===== config.mk =====
export PLATFORM = ihp-sg13g2
export DESIGN_NAME = alu16_sequencer
export DESIGN_NICKNAME = d
export VERILOG_FILES = /design/src/rtl/alu16_sequencer.sv
export SDC_FILE = /design/constraint.sdc
export NUM_CORES = 1
export LEC_CHECK = 0
export ABC_AREA = 1
export BUFFER_PORTS_ARGS = -buffer_cell sg13g2_buf_4
export CORE_ASPECT_RATIO = 1.1
export CORE_MARGIN = 20
export CORE_UTILIZATION = 40
export CTS_CLUSTER_SIZE = 7
export DETAILED_ROUTE_END_ITERATION = 8
export PLACE_DENSITY_LB_ADDON = 0.12
export SYNTH_ARGS = -nofsm -noshare
export SYNTH_HDL_FRONTEND = slang
export SYNTH_HIERARCHICAL = 1
export SYNTH_SLANG_ARGS = --single-unit

===== constraint.sdc =====
create_clock -name i_clk -period 4.67 [get_ports i_clk]
set_input_delay 0.2335 -clock i_clk [delete_from_list [all_inputs] [get_ports i_clk]]
set_output_delay 0.2335 -clock i_clk [all_outputs]
set_load 0.01 [all_outputs]

===== src/rtl/alu16_sequencer.sv =====
// Two-pass 16-bit arithmetic sequencer: ADD HL,rr / ADD SP,e8 / INC rr / DEC rr
// computed as a low-byte pass and a high-byte pass through one shared byte adder.

module n_bit_adder #(
  parameter int N = 8
) (
  input  logic [N-1:0] i_a,
  input  logic [N-1:0] i_b,
  input  logic         i_cin,
  output logic [N-1:0] o_sum,
  output logic         o_cout,
  output logic         o_half_carry
);
  logic [N:0] full_sum;
  logic [4:0] nibble_sum;

  assign full_sum     = {1'b0, i_a} + {1'b0, i_b} + {{N{1'b0}}, i_cin};
  // Half carry is the carry out of bit 3 of this pass.
  assign nibble_sum   = {1'b0, i_a[3:0]} + {1'b0, i_b[3:0]} + {4'b0000, i_cin};
  assign o_sum        = full_sum[N-1:0];
  assign o_cout       = full_sum[N];
  assign o_half_carry = nibble_sum[4];
endmodule

module alu16_sequencer #(
  parameter int WORD_WIDTH = 16
) (
  input  logic                  i_clk,
  input  logic                  i_rst,
  input  logic                  i_start,
  input  logic [1:0]            i_op,
  input  logic [WORD_WIDTH-1:0] i_operand_A,
  input  logic [WORD_WIDTH-1:0] i_operand_B,
  input  logic [3:0]            i_flags,
  output logic                  o_busy,
  output logic                  o_done,
  output logic [WORD_WIDTH-1:0] o_result,
  output logic [3:0]            o_flags
);
  localparam int HW = WORD_WIDTH / 2;

  typedef enum logic [1:0] {
    ST_IDLE = 2'b00,
    ST_LO   = 2'b01,
    ST_HI   = 2'b10,
    ST_DONE = 2'b11
  } state_e;

  typedef enum logic [1:0] {
    OP_ADD16   = 2'b00,
    OP_ADDSPE8 = 2'b01,
    OP_INC16   = 2'b10,
    OP_DEC16   = 2'b11
  } op_e;

  // Handshake: i_start is taken only on an edge where the sequencer is IDLE
  // (o_busy=0); otherwise it is dropped. o_done pulses for one cycle when the
  // result lands, and o_result/o_flags then hold until the next completion.

  state_e                  state_q, state_d;
  op_e                     op_q, op_d;
  logic [WORD_WIDTH-1:0]   opa_q, opa_d;
  logic [WORD_WIDTH-1:0]   opb_q, opb_d;
  logic [3:0]              flags_in_q, flags_in_d;
  logic [HW-1:0]           sum_lo_q, sum_lo_d;
  logic [HW-1:0]           sum_hi_q, sum_hi_d;
  logic                    lo_carry_q, lo_carry_d;
  logic                    lo_half_q, lo_half_d;
  logic                    hi_carry_q, hi_carry_d;
  logic                    hi_half_q, hi_half_d;
  logic [WORD_WIDTH-1:0]   result_q, result_d;
  logic [3:0]              flags_out_q, flags_out_d;
  logic                    done_q, done_d;
  logic                    busy_q, busy_d;

  logic [HW-1:0]           add_a;
  logic [HW-1:0]           add_b;
  logic                    add_cin;
  logic [HW-1:0]           add_sum;
  logic                    add_cout;
  logic                    add_half;

  n_bit_adder #(.N(HW)) u_adder (
    .i_a          (add_a),
    .i_b          (add_b),
    .i_cin        (add_cin),
    .o_sum        (add_sum),
    .o_cout       (add_cout),
    .o_half_carry (add_half)
  );

  // Adder operand steering: the HI pass chains the carry registered by LO.
  always_comb begin
    add_a   = opa_q[HW-1:0];
    add_b   = '0;
    add_cin = 1'b0;
    if (state_q == ST_HI) begin
      add_a   = opa_q[WORD_WIDTH-1:HW];
      add_cin = lo_carry_q;
      case (op_q)
        OP_ADD16:   add_b = opb_q[WORD_WIDTH-1:HW];
        OP_ADDSPE8: add_b = {HW{opb_q[HW-1]}};
        OP_INC16:   add_b = '0;
        OP_DEC16:   add_b = '1;
        default:    add_b = '0;
      endcase
    end else begin
      case (op_q)
        OP_ADD16:   add_b = opb_q[HW-1:0];
        OP_ADDSPE8: add_b = opb_q[HW-1:0];
        OP_INC16:   add_b = {{(HW-1){1'b0}}, 1'b1};
        OP_DEC16:   add_b = '1;
        default:    add_b = '0;
      endcase
    end
  end

  always_comb begin
    state_d     = state_q;
    op_d        = op_q;
    opa_d       = opa_q;
    opb_d       = opb_q;
    flags_in_d  = flags_in_q;
    sum_lo_d    = sum_lo_q;
    sum_hi_d    = sum_hi_q;
    lo_carry_d  = lo_carry_q;
    lo_half_d   = lo_half_q;
    hi_carry_d  = hi_carry_q;
    hi_half_d   = hi_half_q;
    result_d    = result_q;
    flags_out_d = flags_out_q;
    done_d      = 1'b0;
    case (state_q)
      ST_IDLE: begin
        if (i_start) begin
          op_d       = op_e'(i_op);
          opa_d      = i_operand_A;
          opb_d      = i_operand_B;
          flags_in_d = i_flags;
          state_d    = ST_LO;
        end
      end
      ST_LO: begin
        sum_lo_d   = add_sum;
        lo_carry_d = add_cout;
        lo_half_d  = add_half;
        state_d    = ST_HI;
      end
      ST_HI: begin
        sum_hi_d   = add_sum;
        hi_carry_d = add_cout;
        hi_half_d  = add_half;
        state_d    = ST_DONE;
      end
      ST_DONE: begin
        result_d = {sum_hi_q, sum_lo_q};
        case (op_q)
          OP_ADD16:   flags_out_d = {flags_in_q[3], 1'b0, hi_half_q, hi_carry_q};
          OP_ADDSPE8: flags_out_d = {2'b00, lo_half_q, lo_carry_q};
          default:    flags_out_d = flags_in_q;
        endcase
        done_d  = 1'b1;
        state_d = ST_IDLE;
      end
      default: state_d = ST_IDLE;
    endcase
    busy_d = (state_d != ST_IDLE);
  end

  always_ff @(posedge i_clk) begin
    if (i_rst) begin
      state_q     <= ST_IDLE;
      op_q        <= OP_ADD16;
      opa_q       <= '0;
      opb_q       <= '0;
      flags_in_q  <= 4'h0;
      sum_lo_q    <= '0;
      sum_hi_q    <= '0;
      lo_carry_q  <= 1'b0;
      lo_half_q   <= 1'b0;
      hi_carry_q  <= 1'b0;
      hi_half_q   <= 1'b0;
      result_q    <= '0;
      flags_out_q <= 4'h0;
      done_q      <= 1'b0;
      busy_q      <= 1'b0;
    end else begin
      state_q     <= state_d;
      op_q        <= op_d;
      opa_q       <= opa_d;
      opb_q       <= opb_d;
      flags_in_q  <= flags_in_d;
      sum_lo_q    <= sum_lo_d;
      sum_hi_q    <= sum_hi_d;
      lo_carry_q  <= lo_carry_d;
      lo_half_q   <= lo_half_d;
      hi_carry_q  <= hi_carry_d;
      hi_half_q   <= hi_half_d;
      result_q    <= result_d;
      flags_out_q <= flags_out_d;
      done_q      <= done_d;
      busy_q      <= busy_d;
    end
  end

  assign o_busy   = busy_q;
  assign o_done   = done_q;
  assign o_result = result_q;
  assign o_flags  = flags_out_q;
endmodule


Word-level counts from Yosys, hierarchy flattened
Index checks and enable logic that the tools add are counted.
{"block": "op_classes", "mux": 9, "n_eq_ne": 6, "addsub": 4, "n_reduce_logical": 5}
{"op": "$pmux 8 s4", "count": 1}
{"op": "$pmux 8 s3", "count": 1}
{"op": "$mux 8", "count": 2}
{"op": "$add 8x8->9", "count": 1}
{"op": "$add 9x1->9", "count": 1}
{"op": "$eq 2x2->1 const B", "count": 4}
{"op": "$pmux 2 s4", "count": 1}
{"op": "$pmux 4 s2", "count": 1}
{"op": "$add 4x4->5", "count": 1}
{"op": "$add 5x1->5", "count": 1}
{"op": "$eq 2x1->1 const B", "count": 2}
{"op": "$logic_not 2->1", "count": 2}
{"op": "$mux 1", "count": 2}
{"op": "$mux 2", "count": 1}
{"op": "$reduce_and 2->1", "count": 1}
{"op": "$reduce_bool 2->1", "count": 1}
{"op": "$reduce_or 2->1", "count": 1}
{"block": "word_totals", "in_bits": 41, "reg_bits": 82, "wordCells": 39}

Depth between registers and ports, before layout
Gate-level depths: netlist (run 1).
{"block": "depth", "ltp_word": 6, "depth_mapped": 24}

Cells and area by module
Netlist (run 1), hierarchy kept.
{"module": "alu16_sequencer", "cells_per_inst": 496, "area_each_um2": 7166.9, "instances": 1}
{"module": "n_bit_adder", "cells_per_inst": 44, "area_each_um2": 471.7, "instances": 1}

Worst setup path before layout (run 1)
Ideal clock, no wire load.
{"block": "synth_timing", "path_type": "register -> register", "from": "register state_q[0]", "to": "register lo_carry_q", "path_buffers": 1, "arrival_time_ns": 1.668, "path_stages_with_launch": 23, "setup_time_ns": 0.126, "slack_ns": 2.875, "cell_sequence": "dfrbpq_1 inv_1 nand2_1 buf_1 mux2_1 nor2_2 o21ai_1 nand2_1 nand2_2 nand2_2 nand2_2 nand2_2 nand2_2 nand2_2 nand2_2 nand2_2 nand2_2 nand2_2 nand2_2 nand2_1 nand2_1 o21ai_1 a21oi_1"}
{"block": "synth_between", "elab_chain_cells": 4, "elab_cells_between_ends": 7, "cone_classes": "add/sub (2); eq/ne (2); mux (3)"}
{"element": "start: declaration", "line_no": "60", "text": "state_e state_q, state_d;"}
{"element": "start signal: assignment", "line_no": "188", "text": "state_q <= state_d;"}
{"element": "$eq 2x2->1", "line_no": "97", "text": "if (state_q == ST_HI) begin"}
{"element": "$mux 8", "line_no": "97"}
{"element": "net add_a[0]", "line_no": "76", "text": "logic [HW-1:0] add_a;"}
{"element": "$add 8x8->9", "line_no": "17", "text": "assign full_sum = {1'b0, i_a} + {1'b0, i_b} + {{N{1'b0}}, i_cin};"}
{"element": "$add 9x1->9", "line_no": "17"}
{"element": "net add_cout", "line_no": "80", "text": "logic add_cout;"}
{"element": "end signal: assignment", "line_no": "195", "text": "lo_carry_q <= lo_carry_d;"}
{"element": "end: declaration", "line_no": "67", "text": "logic lo_carry_q, lo_carry_d;"}
The timed path passes the listed nets, and every way through them passes these cells.
A chain may end at the register's enable or synchronous reset.

Final worst setup path (run 1)
{"block": "layout_timing", "from": "register state_q[0]", "to": "register sum_lo_q[7]"}
{"block": "layout_between", "elab_chain_cells": 4, "elab_cells_between_ends": 7, "cone_classes": "add/sub (2); eq/ne (2); mux (3)"}
{"element": "$eq 2x2->1", "line_no": "97"}
{"element": "$mux 8", "line_no": "97"}
{"element": "net add_b[1]", "line_no": "77", "text": "logic [HW-1:0] add_b;"}
{"element": "$add 8x8->9", "line_no": "17"}
{"element": "$add 9x1->9", "line_no": "17"}
{"element": "net add_sum[7]", "line_no": "79", "text": "logic [HW-1:0] add_sum;"}
{"element": "end signal: assignment", "line_no": "193", "text": "sum_lo_q <= sum_lo_d;"}
{"element": "end: declaration", "line_no": "65", "text": "logic [HW-1:0] sum_lo_q, sum_lo_d;"}
The timed path passes the listed nets, and every way through them passes these cells.

==> results by group, run 1 <==
Outcome
  • Outcome: finished with violations
  • Failing checks: max-fanout violations

STA
  • Relative slew slack: 0.897
  • Fmax achieved: roughly 470 MHz
  • Slew Viols, Final: 0
  • Fin. Hold Viols: 0
  • Setup TNS: 0 ns
  • Setup ws final: ~2.5 ns
  • Final setup fails: 0
  • Period Utilization, post-route: 0.454
  • Final min period: ~2.1 ns
  • Clk_skew: around 0.0088 ns
  • Max-fanout violation count: 1
  • Worst Tran Pin Value: 0.259 ns
  • RSZ-0062 raised after global routing: no

Worst setup path
  • Setup crit end kind: flip-flop
  • CP arrival: between 2 and 2.5 ns
  • Worst path bufs/invs: 2
  • Critical Path Most Common Cell: nand2_2
  • Worst-path cell chain: inv_1, nand2_1, buf_1, nand2_1, a21oi_1, nor2_1, xor2_1, nand2_1, nand2_2, nand2_2, nand2_2, nand2_2, nand2_2, nand2_2, nand2_2, nand2_2, nand2_2, nand2_2, nand2_2, nand2_1, nand2_1, o21ai_1, a21oi_1
  • Worst R2R Path Depth: 23
  • RR Endpoint: sum_lo_q[7]$_SDFFE_PP0P_
  • Crit-path leading delay family: simple AND/OR/NAND/NOR gates
  • Crit-path slowest cell: dfrbpq_1
  • CP peak stage delay: 0.22 ns
  • Reg2Reg Setup Slack: approximately 2.5 ns
  • Reg2reg start: state_q[0]$_SDFF_PP0_
  • Worst Setup Start Kind: flip-flop
  • Required @ worst endpoint: around 4.8 ns
  • Critical path type: reg -> reg
  • Maximum net fanout on the critical path: 7

CTS
  • # resized after CTS: 0
  • Worst skew pair latency: about 0.3 ns
  • CTS tree: built
  • CTS root buf: buf_8
  • Post-CTS Setup Bufs: 0
  • Hold-fix buffers, CTS: 0
  • Number of H-tree levels: 4
  • Clock buffer depth: 2
  • Clock transition at path regs: roughly 0.030 ns
  • TritonCTS buffer count: 17
  • CTS sink cnt: 82

Hold path
  • Worst hold start: i_rst
  • WHS Path Cells: 2
  • Hold Path Class: in -> reg
  • Hold EP: state_q[1]$_SDFF_PP0_

Routing
  • Routed wire length: around 13 mm
  • Routed len/inst: ~18 um
  • Total number of vias: 3452
  • Vias per cell: 4.77
  • Starting DRT DRC Count: approximately 110
  • First drt pass iteration count: 4
  • # DRC: 0
  • Post-route ant nets: 0

Placed design
  • Gp weighted congestion: 0.491
  • HPWL after detailed placement: about 11 mm
  • DP Worst Slack: 2.58 ns
  • Buffers on Ports: between 60 and 70
  • Placed Instances: 693

Yosys
  • FF+latch count, synth: 82
  • Synth Warn #: 4
  • Top FF cell, synth: dfrbpq_1
  • Synthesized cell area: around 0.0076 mm2
  • Cell count after synthesis: 540
  • Seq/Total Area, Yosys: 0.526
  • Unique cell type count in the Yosys netlist: 20
  • Synthesized area per cell: between 10 and 15 um2

Global routing
  • Vias in the first global route: 3553
  • GRT overflow: 0
  • First-pass GRT wire length: between 20 and 25 mm
  • Antenna violations before repair: 0
  • Gr usage total: 0.0584
  • Largest net degree at the start of global routing: 17

Die
  • Die Height: between 150 and 200 um
  • Initial Util: 0.415
  • Die footprint: between 0.03 and 0.04 mm2
  • Ports: 63
  • Tapcells: 0
  • Core area: ~0.018 mm2
  • Chip width: 172 um
  • Row Count: 37

Final layout
  • Share of cells above drive strength 1: 0.130
  • Ant. Diodes: 0
  • Commonest non-fill, non-tap cell in the layout: nand2_1
  • Area grow syn2layout: 31.1%
  • Commonest non-fill, non-tap cells in the layout: nand2_1, inv_1, nor2_1
  • Non-filler cells, final: approximately 720
  • Final net count: between 700 and 800

Pwr
  • Lkg Pwr: 575 nW
  • PwrDens: 203 mW/mm2
  • Total power: about 0.0020 W
  • Peak supply drop: between 4000 and 5000 uV

Flow run
  • Max Cap Viol: 0
## power breakdown
| part | total, W | internal (W) | switching [W] |
|---|---|---|---|
| sequential | 0.00105 | 0.00103 | 0.0000236 |
| combinational | 0.000229 | 0.0000958 | 0.000133 |
| clock | 0.000754 | 0.000521 | 0.000233 |
| total | 0.00204 | 0.00165 | 0.000389 |
## kinds of logic (layout without fill, tap and decap cells)
family / Yosys count / in the layout / share of synthesized area
multiplexers: 8 / 8 / 0.0190
XOR/XNOR: 14 / 14 / 0.0266
AO/OA/AOI/OAI: 86 / 86 / 0.102
AND/OR/NAND/NOR: 237 / 237 / 0.237
flip-flops: 82 / 82 / 0.526
buffers and inverters: 112 / 215 / 0.0884
other: 1 / 82 / 0.000950
## per-layer routing
metal,wire [um],up-vias,track usage,part of all wire
Metal1,-,1978,-,-
Metal2,7430,1438,0.154,0.57
Metal3,5400,36,0.0868,0.41
Metal4,195,0,0,0.015
Metal5,0,-,0,0
## per-stage QoR
step,area [um2],hold slack [ns],util
after global placement,9190,0.277,0.500
after detailed placement,9190,0.281,0.500
final,10000,0.102,0.544
after CTS,10000,0.0956,0.544
after global routing,10000,0.103,0.544
after floorplan,8230,0.265,-
## worst max path at each step
stage	end	cells past startpoint	slack, ns	from
after global routing	sum_lo_q[7]$_SDFFE_PP0P_	23	2.36	state_q[0]$_SDFF_PP0_
final	sum_lo_q[7]$_SDFFE_PP0P_	23	2.55	state_q[0]$_SDFF_PP0_
after global placement	sum_lo_q[7]$_SDFFE_PP0P_	23	2.68	state_q[0]$_SDFF_PP0_
after detailed placement	sum_lo_q[7]$_SDFFE_PP0P_	23	2.58	state_q[0]$_SDFF_PP0_
after CTS	sum_lo_q[7]$_SDFFE_PP0P_	23	2.58	state_q[0]$_SDFF_PP0_
after floorplan	lo_carry_q$_SDFFE_PP0P_	22	2.88	state_q[0]$_SDFF_PP0_
## synth_stat cells, types with 6 or more instances
cell      instances  area (um2)
a21oi_1          48         435
buf_1            21         152
buf_2             6        54.4
dfrbpq_1         82        4020
inv_1            84         457
mux2_1            8         145
nand2_1         113         820
nand2_2          11         120
nand3_1           6        54.4
nor2_1           91         660
nor2b_1          11        99.8
o21ai_1          38         345
xor2_1           13         189
## registers in the layout, indices dropped and copies added (netlist names), 2 cells and up
name        count
opb_q          16
sum_hi_q        8
state_q         2
opa_q          16
op_q            2
o_result       16
o_flags         4
flags_in_q      4
sum_lo_q        8
## layout make-up
cell class	instances	area, um2
tie	82	595
clock inverter	14	76.2
fill	1081	8380
timing repair buffer	99	1170
multi-input combinational	345	2940
inverter	85	468
clock buffer	17	749
sequential	82	4020
Note: power is estimated with default switching activity, not from simulation.
==> inputs of run 2 (changes only) <==
--- a/config.mk
+++ b/config.mk
@@ -5,7 +5,7 @@
 export SDC_FILE = /design/constraint.sdc
 export NUM_CORES = 1
 export LEC_CHECK = 0
-export ABC_AREA = 1
+export ABC_AREA = 0
 export BUFFER_PORTS_ARGS = -buffer_cell sg13g2_buf_4
 export CORE_ASPECT_RATIO = 1.1
 export CORE_MARGIN = 20
==> constraint.sdc (replaced) <==
create_clock -name i_clk -period 1.8 [get_ports i_clk]
set_input_delay 0.09 -clock i_clk [delete_from_list [all_inputs] [get_ports i_clk]]
set_output_delay 0.09 -clock i_clk [all_outputs]
set_load 0.01 [all_outputs]
==> results by group, run 2 <==
Outcome
  • Outcome: finished with violations (unchanged)
  • Failing checks: max-fanout violations, negative setup slack (was max-fanout violations)

Worst setup path
  • CP arrival: 1.97 ns (was 2.29 ns)
  • Worst Setup Start Kind: flip-flop (unchanged)
  • Worst path bufs/invs: 2 (unchanged)
  • Setup crit end kind: flip-flop (unchanged)
  • CP peak stage delay: 0.18 ns (was 0.22 ns)
  • Crit-path slowest cell: dfrbpq_1 (unchanged)
  • Required @ worst endpoint: 1.97 ns (was 4.84 ns)
  • Critical Path Most Common Cell: o21ai_1 (was nand2_2)
  • Crit-path leading delay family: compound AO/OA/AOI/OAI gates (was simple AND/OR/NAND/NOR gates)
  • Worst-path cell chain: nor2b_2, buf_8, mux2_1, o21ai_1, buf_2, nor2_2, a221oi_1, o21ai_1, o21ai_1, a21o_1, and4_1, nand2_2, a21oi_2 (was inv_1, nand2_1, buf_1, nand2_1, a21oi_1, nor2_1, xor2_1, nand2_1, nand2_2, nand2_2, nand2_2, nand2_2, nand2_2, nand2_2, nand2_2, nand2_2, nand2_2, nand2_2, nand2_2, nand2_1, nand2_1, o21ai_1, a21oi_1)
  • Maximum net fanout on the critical path: 8 (was 7)
  • Critical path type: reg -> reg (unchanged)

Final layout
  • Post-route cell area: 0.0110 mm2 (was 0.0100 mm2)
  • Commonest non-fill, non-tap cell in the layout: a21oi_1 (was nand2_1)
  • Non-filler cells, final: 744 (was 724)
  • Area grow syn2layout: 40.4% (was 31.1%)
  • Final net count: 773 (was 753)
  • Commonest non-fill, non-tap cells in the layout: a21oi_1, tiehi, dfrbpq_1 (was nand2_1, inv_1, nor2_1)
  • Share of cells above drive strength 1: 0.137 (was 0.130)
  • Ant. Diodes: 0 (unchanged)

Yosys
  • Unique cell type count in the Yosys netlist: 28 (was 20)
  • Synthesized cell area: 0.00787 mm2 (was 0.00764 mm2)
  • Seq/Total Area, Yosys: 0.511 (was 0.526)
  • Synth Warn #: 4 (unchanged)
  • Share of the synthesized area in the top cell type: 0.511 (was 0.526)
  • Cell count after synthesis: 489 (was 540)
  • Synthesized area per cell: 16.1 um2 (was 14.1 um2)
  • Area contributors post-synth: dfrbpq_1, a21oi_1, nand2_1 (was dfrbpq_1, nand2_1, nor2_1)
  • Top FF cell, synth: dfrbpq_1 (unchanged)
  • Post-synth top cells: a21oi_1, dfrbpq_1, nand2_1 (was nand2_1, nor2_1, inv_1)
  • FF+latch count, synth: 82 (unchanged)
  • Synth area leader: dfrbpq_1 (unchanged)
  • Most common cell in the netlist: a21oi_1 (was nand2_1)

Die
  • Core area: 0.0192 mm2 (was 0.0184 mm2)
  • Die Height: 187 um (was 185 um)
  • Die footprint: 0.0325 mm2 (was 0.0318 mm2)
  • Tapcells: 0 (unchanged)
  • Ports: 63 (unchanged)
  • Initial Util: 0.411 (was 0.415)
  • Row Count: 38 (was 37)
  • Chip width: 174 um (was 172 um)

STA
  • RSZ-0062 raised after global routing: yes (was no)
  • Fin. Hold Viols: 0 (unchanged)
  • Fmax achieved: 555 MHz (was 472 MHz)
  • Clk_skew: 0.00630 ns (was 0.00880 ns)
  • Setup ws final: -0.00120 ns (was 2.55 ns)
  • Final min period: 1.80 ns (was 2.12 ns)
  • Slew Viols, Final: 0 (unchanged)
  • Max-fanout violation count: 1 (unchanged)
  • Period Utilization, post-route: 1.00 (was 0.454)
  • Worst Tran Pin Value: 0.354 ns (was 0.259 ns)
  • Relative slew slack: 0.859 (was 0.897)
  • Final setup fails: 1 (was 0)

Routing
  • Post-route ant nets: 0 (unchanged)
  • Starting DRT DRC Count: 109 (was 113)
  • Metal3 Wirelength: 6.37 mm (was 5.40 mm)
  • Routed wire length: 15.6 mm (was 13.0 mm)
  • Total number of vias: 3878 (was 3452)
  • Vias per cell: 5.21 (was 4.77)
  • Metal4 Wirelength: 300 um (was 195 um)
  • Wire length on Metal2: 8.88 mm (was 7.43 mm)
  • Routed len/inst: 20.9 um (was 18.0 um)
  • # DRC: 0 (unchanged)
  • First drt pass iteration count: 4 (unchanged)

Pwr
  • Peak supply drop: 4900 uV (was 4570 uV)
  • Lkg Pwr: 581 nW (was 575 nW)
  • PwrDens: 467 mW/mm2 (was 203 mW/mm2)

Placed design
  • Placed cell areas: 0.00942 mm2 (was 0.00919 mm2)
  • Buffers on Ports: 62 (unchanged)
  • Gp weighted congestion: 0.525 (was 0.491)
  • Placed Instances: 661 (was 693)
  • HPWL after detailed placement: 12.0 mm (was 10.6 mm)

Global routing
  • Antenna violations before repair: 0 (unchanged)
  • Gr usage total: 0.0673 (was 0.0584)
  • GRT overflow: 0 (unchanged)
  • Vias in the first global route: 4101 (was 3553)
  • First-pass GRT wire length: 25.2 mm (was 21.0 mm)
  • Largest net degree at the start of global routing: 17 (unchanged)

Flow run
  • Max Cap Viol: 0 (unchanged)

CTS
  • Worst skew pair latency: 0.30 ns (about the same)
  • Clock transition at path regs: 0.03 ns (about the same)
  • CTS root buf: buf_8 (unchanged)
  • CTS tree: built (unchanged)
  • CTS sink cnt: 82 (unchanged)
  • Number of H-tree levels: 4 (unchanged)
  • TritonCTS buffer count: 17 (unchanged)
  • Clock buffer depth: 2 (unchanged)

Hold path
  • Hold Path Class: in -> reg (unchanged)
run 2: worst paths after layout:
kind	endpoint	cells past startpoint	startpoint	slack (ns)
setup / recovery	sum_lo_q[7]$_SDFFE_PP0P_	13	state_q[1]$_SDFF_PP0_	-0.001
hold / removal	opb_q[5]$_SDFFE_PP0P_	4	i_start	0.13
setup reg to reg	sum_lo_q[7]$_SDFFE_PP0P_	13	state_q[1]$_SDFF_PP0_	-0.001
hold reg to reg	o_result[4]$_SDFFE_PP0P_	2	sum_lo_q[4]$_SDFFE_PP0P_	0.29
run 2: power by group:
group          internal (W)  switching (W)
logic              0.000272       0.000311
clock network       0.00135       0.000605
registers           0.00258      0.0000346
run 2: cell families after synthesis:
| family | count (synthesis) | share of synthesized area |
|---|---|---|
| simple gates | 169 | 0.177 |
| compound gates | 152 | 0.180 |
| other cells | 1 | 0.000922 |
| mux | 16 | 0.0369 |
| xor+xnor | 15 | 0.0277 |
| buf+inv | 54 | 0.0678 |
| flops | 82 | 0.511 |
run 2: per-stage QoR:
| stage | setup TNS (ns) | total power, W | util | hold WS (ns) | setup slack, ns |
|---|---|---|---|---|---|
| floorplan | -0.00364 | 0.00301 | - | 0.199 | -0.00182 |
| global placement | 0 | 0.00314 | 0.492 | 0.250 | 0.0209 |
| detailed placement | -0.0771 | 0.00315 | 0.492 | 0.250 | -0.0469 |
| CTS | 0 | 0.00519 | 0.571 | 0.109 | 0.00342 |
| global route | -0.790 | 0.00534 | 0.576 | 0.139 | -0.147 |
| finish | -0.00120 | 0.00516 | 0.576 | 0.130 | -0.00120 |
run 2: what timing repair did:
action	4_1_cts	5_1_grt
gates resized for setup	2	12
hold buffers	41	0
pin swaps	3	13
endpoints found under the setup margin	4	11
hold endpoints to repair	38	0
setup buffers	3	8
run 2: area by class of cell:
| type | instances | area (um2) |
|---|---|---|
| Multi-Input combinational cell | 352 | 3340 |
| Inverter | 13 | 70.8 |
| Clock buffer | 17 | 749 |
| Timing Repair Buffer | 184 | 2190 |
| Clock inverter | 14 | 76.2 |
| Sequential cell | 82 | 4020 |
| Fill cell | 1053 | 8120 |
| Tie cell | 82 | 595 |
run 2: worst register-to-register path: cells and delay by family, from the launching register on:
| family | cells | stage delay [ns] |
|---|---|---|
| compound gates | 6 | 0.72 |
| buf+inv | 2 | 0.23 |
| flops | 1 | 0.18 |
| mux | 1 | 0.16 |
| simple gates | 4 | 0.39 |
run 2: routing by layer:
layer,track usage,part of all wire
Metal2,0.184,0.57
Metal5,0,0
Metal4,0,0.019
Metal3,0.0971,0.41
==> inputs of run 3 (changes only) <==
--- a/config.mk
+++ b/config.mk
@@ -15,5 +15,4 @@
 export PLACE_DENSITY_LB_ADDON = 0.12
 export SYNTH_ARGS = -nofsm -noshare
 export SYNTH_HDL_FRONTEND = slang
-export SYNTH_HIERARCHICAL = 1
 export SYNTH_SLANG_ARGS = --single-unit
==> results by group, run 3 <==
Routing
  • Routed wire length: 15.0 mm (was 15.6 mm)
  • Post-route ant nets: 0 (unchanged)
  • Total number of vias: 3771 (was 3878)
  • Vias per cell: 5.09 (was 5.21)
  • Starting DRT DRC Count: 124 (was 109)
  • # DRC: 0 (unchanged)
  • First drt pass iteration count: 4 (unchanged)
  • Routed len/inst: 20.2 um (was 20.9 um)

Final layout
  • Final net count: 770 (was 773)
  • Ant. Diodes: 0 (unchanged)
  • Share of cells above drive strength 1: 0.140 (was 0.137)
  • Fill count: 1027 (was 1053)
  • Area grow syn2layout: 40.1% (was 40.4%)
  • Post-route cell area: 0.0109 mm2 (was 0.0110 mm2)
  • Commonest non-fill, non-tap cell in the layout: nand2_1 (was a21oi_1)
  • Commonest non-fill, non-tap cells in the layout: nand2_1, a21oi_1, tiehi (was a21oi_1, tiehi, dfrbpq_1)

Pwr
  • Lkg Pwr: 545 nW (was 581 nW)
  • Clock share of power: 0.380 (was 0.379)
  • Switching portion of total power: 0.184 (about the same)
  • Peak supply drop: 14200 uV (was 4900 uV)
  • Seq pwr share: 0.511 (was 0.507)
  • Sw power: 0.000950 W (was 0.000951 W)
  • PwrDens: 475 mW/mm2 (was 467 mW/mm2)
  • Comb pwr share: 0.108 (was 0.113)
  • Int Pwr: 0.00421 W (about the same)

Die
  • Chip width: 173 um (was 174 um)
  • Core area: 0.0185 mm2 (was 0.0192 mm2)
  • Ports: 63 (unchanged)
  • Tapcells: 0 (unchanged)
  • Row Count: 37 (was 38)
  • Initial Util: 0.419 (was 0.411)
  • Die footprint: 0.0322 mm2 (was 0.0325 mm2)
  • Die Height: 186 um (was 187 um)

Yosys
  • Synth Warn #: 1 (was 4)
  • Seq/Total Area, Yosys: 0.517 (was 0.511)
  • Synthesized area per cell: 15.5 um2 (was 16.1 um2)
  • Unique cell type count in the Yosys netlist: 32 (was 28)
  • Share of the synthesized area in the top cell type: 0.517 (was 0.511)
  • Most common cell in the netlist: nand2_1 (was a21oi_1)
  • Area contributors post-synth: dfrbpq_1, nand2_1, a21oi_1 (was dfrbpq_1, a21oi_1, nand2_1)
  • Cell count after synthesis: 500 (was 489)
  • Synth area leader: dfrbpq_1 (unchanged)
  • Synthesized cell area: 0.00777 mm2 (was 0.00787 mm2)
  • Top FF cell, synth: dfrbpq_1 (unchanged)
  • FF+latch count, synth: 82 (unchanged)
  • Post-synth top cells: nand2_1, a21oi_1, dfrbpq_1 (was a21oi_1, dfrbpq_1, nand2_1)

Outcome
  • Outcome: finished with violations (unchanged)
  • Failing checks: max-fanout violations, negative setup slack (unchanged)

CTS
  • CTS sink cnt: 82 (unchanged)
  • Worst skew pair latency: 0.30 ns (about the same)
  • Number of H-tree levels: 4 (unchanged)
  • Clock transition at path regs: 0.03 ns (about the same)
  • Clock buffer depth: 2 (unchanged)
  • CTS tree: built (unchanged)
  • TritonCTS buffer count: 17 (unchanged)
  • CTS root buf: buf_8 (unchanged)

Placed design
  • HPWL after detailed placement: 11.8 mm (was 12.0 mm)
  • Gp weighted congestion: 0.503 (was 0.525)
  • Buffers on Ports: 62 (unchanged)
  • Placed cell areas: 0.00931 mm2 (was 0.00942 mm2)

Global routing
  • Vias in the first global route: 4079 (was 4101)
  • First-pass GRT wire length: 24.8 mm (was 25.2 mm)
  • GRT overflow: 0 (unchanged)
  • Antenna violations before repair: 0 (unchanged)
  • Largest net degree at the start of global routing: 17 (unchanged)
  • Gr usage total: 0.0681 (was 0.0673)

Hold path
  • Hold Path Class: in -> reg (unchanged)
  • WHS Path Cells: 3 (was 4)
  • Hold EP: o_busy$_SDFF_PP0_ (was opb_q[5]$_SDFFE_PP0P_)
  • Worst hold start: i_start (unchanged)

Worst setup path
  • Critical path type: reg -> reg (unchanged)
  • Required @ worst endpoint: 1.97 ns (about the same)
  • RR Endpoint: sum_hi_q[7]$_SDFFE_PP0P_ (was sum_lo_q[7]$_SDFFE_PP0P_)
  • Reg2reg start: state_q[1]$_SDFF_PP0_ (unchanged)
  • Reg2Reg Setup Slack: -0.0002 ns (was -0.001 ns)
  • Worst Setup Start Kind: flip-flop (unchanged)
  • Setup crit end kind: flip-flop (unchanged)
  • CP arrival: 1.97 ns (about the same)
  • Worst R2R Path Depth: 10 (was 13)
  • Maximum net fanout on the critical path: 5 (was 8)

STA
  • Hold WS: 0.0340 ns (was 0.130 ns)
  • Fin. Hold Viols: 0 (unchanged)
  • Clk_skew: 0.00758 ns (was 0.00630 ns)
  • Final min period: 1.80 ns (about the same)
  • Final setup fails: 1 (unchanged)
  • Setup ws final: -0.000187 ns (was -0.00120 ns)
  • Relative slew slack: 0.867 (was 0.859)
  • Slew Viols, Final: 0 (unchanged)
  • RSZ-0062 raised after global routing: yes (unchanged)
  • Max-fanout violation count: 1 (unchanged)
  • Period Utilization, post-route: 1.00 (about the same)
  • Setup TNS: -0.000187 ns (was -0.00120 ns)
  • Fmax achieved: 555 MHz (about the same)
  • Worst Tran Pin Value: 0.332 ns (was 0.354 ns)

Flow run
  • Max Cap Viol: 0 (unchanged)
-- run 3: changes by cell type after synthesis, sizes merged, moves of 6 or more --
cell / delta
nand3: -27
xnor2: -6
nand2: +63
o21ai: -36
nor2: +12
-- run 3: worst max-delay path, stage by stage, from the launching register on --
cell      delay, ns
dfrbpq_2       0.19
nor2b_2        0.16
mux2_1         0.19
a22oi_1        0.18
nand3_1        0.21
nand4_1        0.09
o21ai_1        0.12
a21o_2         0.17
a221oi_1       0.17
or3_1          0.13
a21oi_2        0.05
-- run 3: worst max-delay path by stage --
stage / start / end / slack (ns) / cells after the start
after floorplan: state_q[0]$_SDFF_PP0_ / sum_hi_q[7]$_SDFFE_PP0P_ / 0.11 / 13
after global placement: op_q[1]$_SDFFE_PP0P_ / lo_carry_q$_SDFFE_PP0P_ / 0.04 / 11
after detailed placement: state_q[1]$_SDFF_PP0_ / sum_hi_q[7]$_SDFFE_PP0P_ / -0.02 / 11
after CTS: state_q[1]$_SDFF_PP0_ / sum_hi_q[7]$_SDFFE_PP0P_ / 0.003 / 10
after global routing: state_q[1]$_SDFF_PP0_ / sum_hi_q[7]$_SDFFE_PP0P_ / -0.17 / 10
final: state_q[1]$_SDFF_PP0_ / sum_hi_q[7]$_SDFFE_PP0P_ / -0.0002 / 10
-- run 3: what timing repair did --
item                                   in CTS  in global routing
pin swaps                                  10                 17
endpoints found under the hold margin      38                  0
gates resized for setup                     7                 12
setup endpoints to repair                   3                 10
hold buffers                               38                  0
gates cloned                                0                  0
setup buffers                               3                  4
-- run 3: routing by layer --
metal	vias to the layer above	wire length [um]	track usage
Metal1	2108	-	-
Metal2	1628	8230	0.180
Metal3	35	6540	0.103
Metal4	0	217	0
Metal5	-	0	0
-- run 3: power by group through the flow --
stage,clock network (W),registers (W),logic [W]
final,0.00196,0.00264,0.000560
after global routing,0.00208,0.00265,0.000624
after CTS,0.00200,0.00264,0.000550
after detailed placement,0,0.00266,0.000490
after global placement,0,0.00266,0.000485
after floorplan,0,0.00265,0.000355
-- run 3: cell type report --
class / instances / area, um2 / area share
flip-flops and latches: 82 / 4020 / 0.369
multi-input cells: 368 / 3320 / 0.305
repair buffers: 166 / 2050 / 0.188
clock buffers: 17 / 749 / 0.0688
tie cells: 82 / 595 / 0.0547
clock inverters: 14 / 76.2 / 0.00700
inverters: 12 / 68.9 / 0.00633
-- run 3: cell families after synthesis --
| family | share of synthesized area |
|---|---|
| xor+xnor | 0.0262 |
| flops | 0.517 |
| compound gates | 0.144 |
| buf+inv | 0.0584 |
| other cells | 0.000934 |
| mux | 0.0257 |
| simple gates | 0.228 |
-- run 3: stage by stage --
step                std cells  power, W  utilization  setup slack (ns)
global route              741   0.00536        0.587            -0.172
CTS                       737   0.00520        0.583           0.00254
global placement          665   0.00314        0.502            0.0357
detailed placement        665   0.00315        0.502           -0.0181
finish                    741   0.00517        0.587         -0.000187
floorplan                 581   0.00300            -             0.106
